--- src/rtl/alu_arbiter.sv ---
// Round-robin arbiter and sequencer for the shared ALU: it grants one of two
// requesters, drives the ALU inputs, waits out the ALU latency and returns the result to the owner.
module alu_arbiter #(
  parameter int CNT_W = 16
) (
  input  logic              clk,
  input  logic              reset,

  input  logic              req0_valid,
  output logic              req0_ready,
  input  logic [2:0]        req0_op,
  input  logic [31:0]       req0_a,
  input  logic [31:0]       req0_b,

  input  logic              req1_valid,
  output logic              req1_ready,
  input  logic [2:0]        req1_op,
  input  logic [31:0]       req1_a,
  input  logic [31:0]       req1_b,

  output logic              rsp0_valid,
  output logic [31:0]       rsp0_result,
  output logic              rsp0_zero,

  output logic              rsp1_valid,
  output logic [31:0]       rsp1_result,
  output logic              rsp1_zero,

  output logic [31:0]       alu_a,
  output logic [31:0]       alu_b,
  output logic [2:0]        alu_ctrl,
  input  logic [31:0]       alu_r,
  input  logic              alu_zero,

  output logic              busy,
  output logic [CNT_W-1:0]  ops_issued
);

  typedef enum logic [1:0] {
    IDLE = 2'd0,
    EXEC = 2'd1,
    DONE = 2'd2
  } state_t;

  state_t state;
  logic   owner;       // requester that issued the operation in flight
  logic   last_grant;  // most recent winner; the other side wins the next tie

  logic   sel;
  logic   handshake;

  // NOTE: every signal written here gets a default on the first line, so no
  // path through the block can leave it unassigned and infer a latch.
  always_comb begin
    sel = ~last_grant;
    if (req0_valid && !req1_valid) begin
      sel = 1'b0;
    end else if (req1_valid && !req0_valid) begin
      sel = 1'b1;
    end
  end

  // Ready is only ever offered in IDLE and never while reset is held.
  assign req0_ready = !reset && (state == IDLE) && !sel && req0_valid;
  assign req1_ready = !reset && (state == IDLE) &&  sel && req1_valid;
  assign handshake  = req0_ready || req1_ready;

  assign busy = (state != IDLE);

  // NOTE: all state here is updated with non-blocking assignments so every
  // register samples the pre-edge values, independent of statement order.
  always_ff @(posedge clk) begin
    if (reset) begin
      state       <= IDLE;
      owner       <= 1'b0;
      last_grant  <= 1'b1;
      alu_a       <= '0;
      alu_b       <= '0;
      alu_ctrl    <= 3'b000;
      rsp0_valid  <= 1'b0;
      rsp0_result <= '0;
      rsp0_zero   <= 1'b0;
      rsp1_valid  <= 1'b0;
      rsp1_result <= '0;
      rsp1_zero   <= 1'b0;
      ops_issued  <= '0;
    end else begin
      rsp0_valid <= 1'b0;
      rsp1_valid <= 1'b0;

      unique case (state)
        IDLE: begin
          if (handshake) begin
            alu_a      <= sel ? req1_a  : req0_a;
            alu_b      <= sel ? req1_b  : req0_b;
            alu_ctrl   <= sel ? req1_op : req0_op;
            owner      <= sel;
            last_grant <= sel;
            ops_issued <= ops_issued + 1'b1;
            state      <= EXEC;
          end
        end

        // The ALU registers the operands at the end of this cycle.
        EXEC: begin
          state <= DONE;
        end

        DONE: begin
          if (owner) begin
            rsp1_valid  <= 1'b1;
            rsp1_result <= alu_r;
            rsp1_zero   <= alu_zero;
          end else begin
            rsp0_valid  <= 1'b1;
            rsp0_result <= alu_r;
            rsp0_zero   <= alu_zero;
          end
          state <= IDLE;
        end

        default: begin
          state <= IDLE;
        end
      endcase
    end
  end

endmodule

--- config.mk ---
export PLATFORM = ihp-sg13g2
export DESIGN_NAME = alu_arbiter
export DESIGN_NICKNAME = d
export VERILOG_FILES = /design/src/rtl/alu_arbiter.sv
export SDC_FILE = /design/constraint.sdc
export NUM_CORES = 1
export LEC_CHECK = 0
export BUFFER_PORTS_ARGS = -buffer_cell sg13g2_buf_1
export CAP_MARGIN = 10
export CORE_MARGIN = 22
export CORE_UTILIZATION = 30
export DETAILED_ROUTE_END_ITERATION = 10
export PLACE_DENSITY = 0.5
export SLEW_MARGIN = 20
export SYNTH_ARGS = -nofsm -noshare
export SYNTH_HDL_FRONTEND = slang
export SYNTH_SLANG_ARGS = --single-unit
--- constraint.sdc ---
create_clock -name clk -period 2.65 [get_ports clk]
set_clock_uncertainty 0.05 [all_clocks]
set_input_delay 0.265 -clock clk [delete_from_list [all_inputs] [get_ports clk]]
set_output_delay 0.265 -clock clk [all_outputs]
set_load 0.03 [all_outputs]
==> flow_summary.toml <==
[outcome]
status = "finished with violations"
violations = "fanout limit"

[grt]
antenna_found_initial = 0
grt_pass1_wl_microns = 53900
grt-ovfl-total = 0
grt_pass1_vias = 7509
grt_use_total_pct = 6.96
grt_start_max_net_pins = 17

[clock_tree]
cts_setup_buffers = 0
cts_tree = "built"
numCtsBuffers = 49
clk_latency_ps = 360
clkTransAtPathRegs_ps = 30
cts_root_buf = "buf_8"
clock_sinks = 155
htreeDepth = 5
clockBufferDepth = 3

[synthesis]
ys_warn_count = 1
netlist.area_leader.share_pct = 53.7
yosysTopAreaCell = "dfrbpq_1"
ys_types = 29
seq_area_frac_synth_pct = 53.7
netlist_instances = 852
synth_area_per_cell_sq_um = 16.6
yosys-top-cells-count = "dfrbpq_1, inv_1, nand2_1"
ys_top_cells_by_area = "dfrbpq_1, mux2_1, a21oi_1"
synth_seq_cells = 155
syn_area_sq_um = 14100
yosys_most_used_dff = "dfrbpq_1"
yosysMostFrequentCell = "dfrbpq_1"

[floorplanning]
io_pins = 325
dieArea_sq_um = 68200
die_h_microns = 261
rows = 57
start_util_pct = 30.3
coreArea_sq_um = 46700
tap_cells = 0
fp.dieW_microns = 261

[pwr]
p_total_mw = 6.69
power.density_nw_per_um2 = 351
peakVddDrop_uv = 3760
leakage_nw = 1810

[timing]
setup_tns_ps = 0
hold_viol = 0
maxSlewViolCount = 0
rsz0062_at_grt = "false"
period_share_pct = 59.0
max_freq_ghz = 0.640
setup_viol = 0
worstMarginPinSlew_ps = 307
holdWs_ps = 35.8
maxSlewHeadroom_pct = 87.8
drv_fanout = 1
finalCriticalPeriod_ps = 1560

[detailed_routing]
wl_per_cell_microns = 25.3
drc = 0
wl_microns = 35700
via_count = 6861
postRouteAntennaNets = 0
drt_iter0_drc = 260
dr.pass1.iters = 4
vias_per_cell = 4.86

[worst_setup_path]
cp_top_family = "buffers and inverters"
worst-path-max-fanout = 8
cp_cell_sequence = "nor2_2, inv_1, nor2_2, buf_2, buf_1, buf_1, o21ai_1, a21oi_1"
critPathKind = "reg -> reg"
cp-end-kind = "flip-flop"
crit_path_start_kind = "flip-flop"
critPathArrivalTime_ps = 1750
cp.required_ps = 2840
critPathMaxStageDelay_ps = 210
path_buf_inv = 4
r2r_setup_slack_ps = 1090
crit_path_top_delay_cell = "nor2_2"

[worst_hold_path]
hp-class = "in -> reg"

[finish]
syn_to_final_growth_pct = 34.8
fin_nets = 1579
layout-drive-gt1-share_pct = 3.97
antennaDiodeCount = 0
design_area_sq_um = 19100

[placement]
gp_congestion = 0.607
dpl_cell_area_sq_um = 17300
portBuffers = 324
dp_hpwl_microns = 29700

[run]
drv_cap = 0
worst paths after layout:
check | startpoint | end | cells after the start
max | state[1] | alu_a[20] | 8
min | alu_r[18] | rsp0_result[18] | 3
max reg2reg | state[1] | alu_a[20] | 8
min reg2reg | state[1] | state[1] | 1
cell usage in the layout, fill, tap and decap left out, types with 3 or more instances in the layout:
cell and count:
nand2_1 141, mux2_1 73, dfrbpq_1 155, nand3_1 5
nand3b_1 3, or3_1 4, nor2b_1 9, buf_1 401
tiehi 155, buf_8 33, buf_16 16, nand4_1 6
a21oi_1 140, dlygate4sd3_1 11, inv_1 146, nor3_1 6
nor2_1 15, xnor2_1 3, o21ai_1 73
layer usage:
layer	vias to the layer above	wire [microns]	GRT usage, %
Metal4	0	357	0.0891
Metal5	-	0	0
Metal3	49	17300	12.1
Metal1	3823	-	-
Metal2	2989	18000	16.1
flip-flops by register name, indices dropped and copies added, names as in the netlist, 2 cells and up:
name         flops
alu_a           32
alu_b           32
rsp0_result     32
rsp1_result     32
ops_issued      16
alu_ctrl         3
state            2
power breakdown:
group	total [mW]	internal, mW	switching, mW
combinational	0.690	0.250	0.440
clock	2.60	1.79	0.801
sequential	3.41	3.35	0.0538
total	6.69	5.40	1.29
logic make-up after synthesis:
group	share of synthesized area (%)
compound gates	13.8
buf+inv	11.4
simple gates	11.3
flops	53.7
mux	9.36
xor+xnor	0.411
other cells	0.0513
what timing repair did:
action	in CTS	in global routing
endpoints found under the setup margin	0	0
hold buffers	9	2
hold endpoints to repair	12	2
gates resized for setup	0	0
through the flow:
step	utilization, %	instances	worst slack, ps
after floorplan	-	1006	1430
after global placement	37.1	1346	1050
after detailed placement	37.1	1346	1010
after CTS	40.7	1409	1080
after global routing	40.8	1411	911
final	40.8	1411	1090
worst register-to-register path: stages (launching register included):
cell      delay, ps
dfrbpq_1        190
nor2_2          150
inv_1           110
nor2_2          210
buf_2           190
buf_1           190
buf_1           210
o21ai_1          90
a21oi_1          70
area by class of cell:
type	instances	area (sq um)
clock buffer	49	1500
sequential	155	7590
inverter	141	767
multi-input combinational	492	4930
clock inverter	5	27.2
timing repair buffer	414	3110
fill	2992	27700
tie	155	1120
Note: power is estimated with default switching activity, not from simulation.
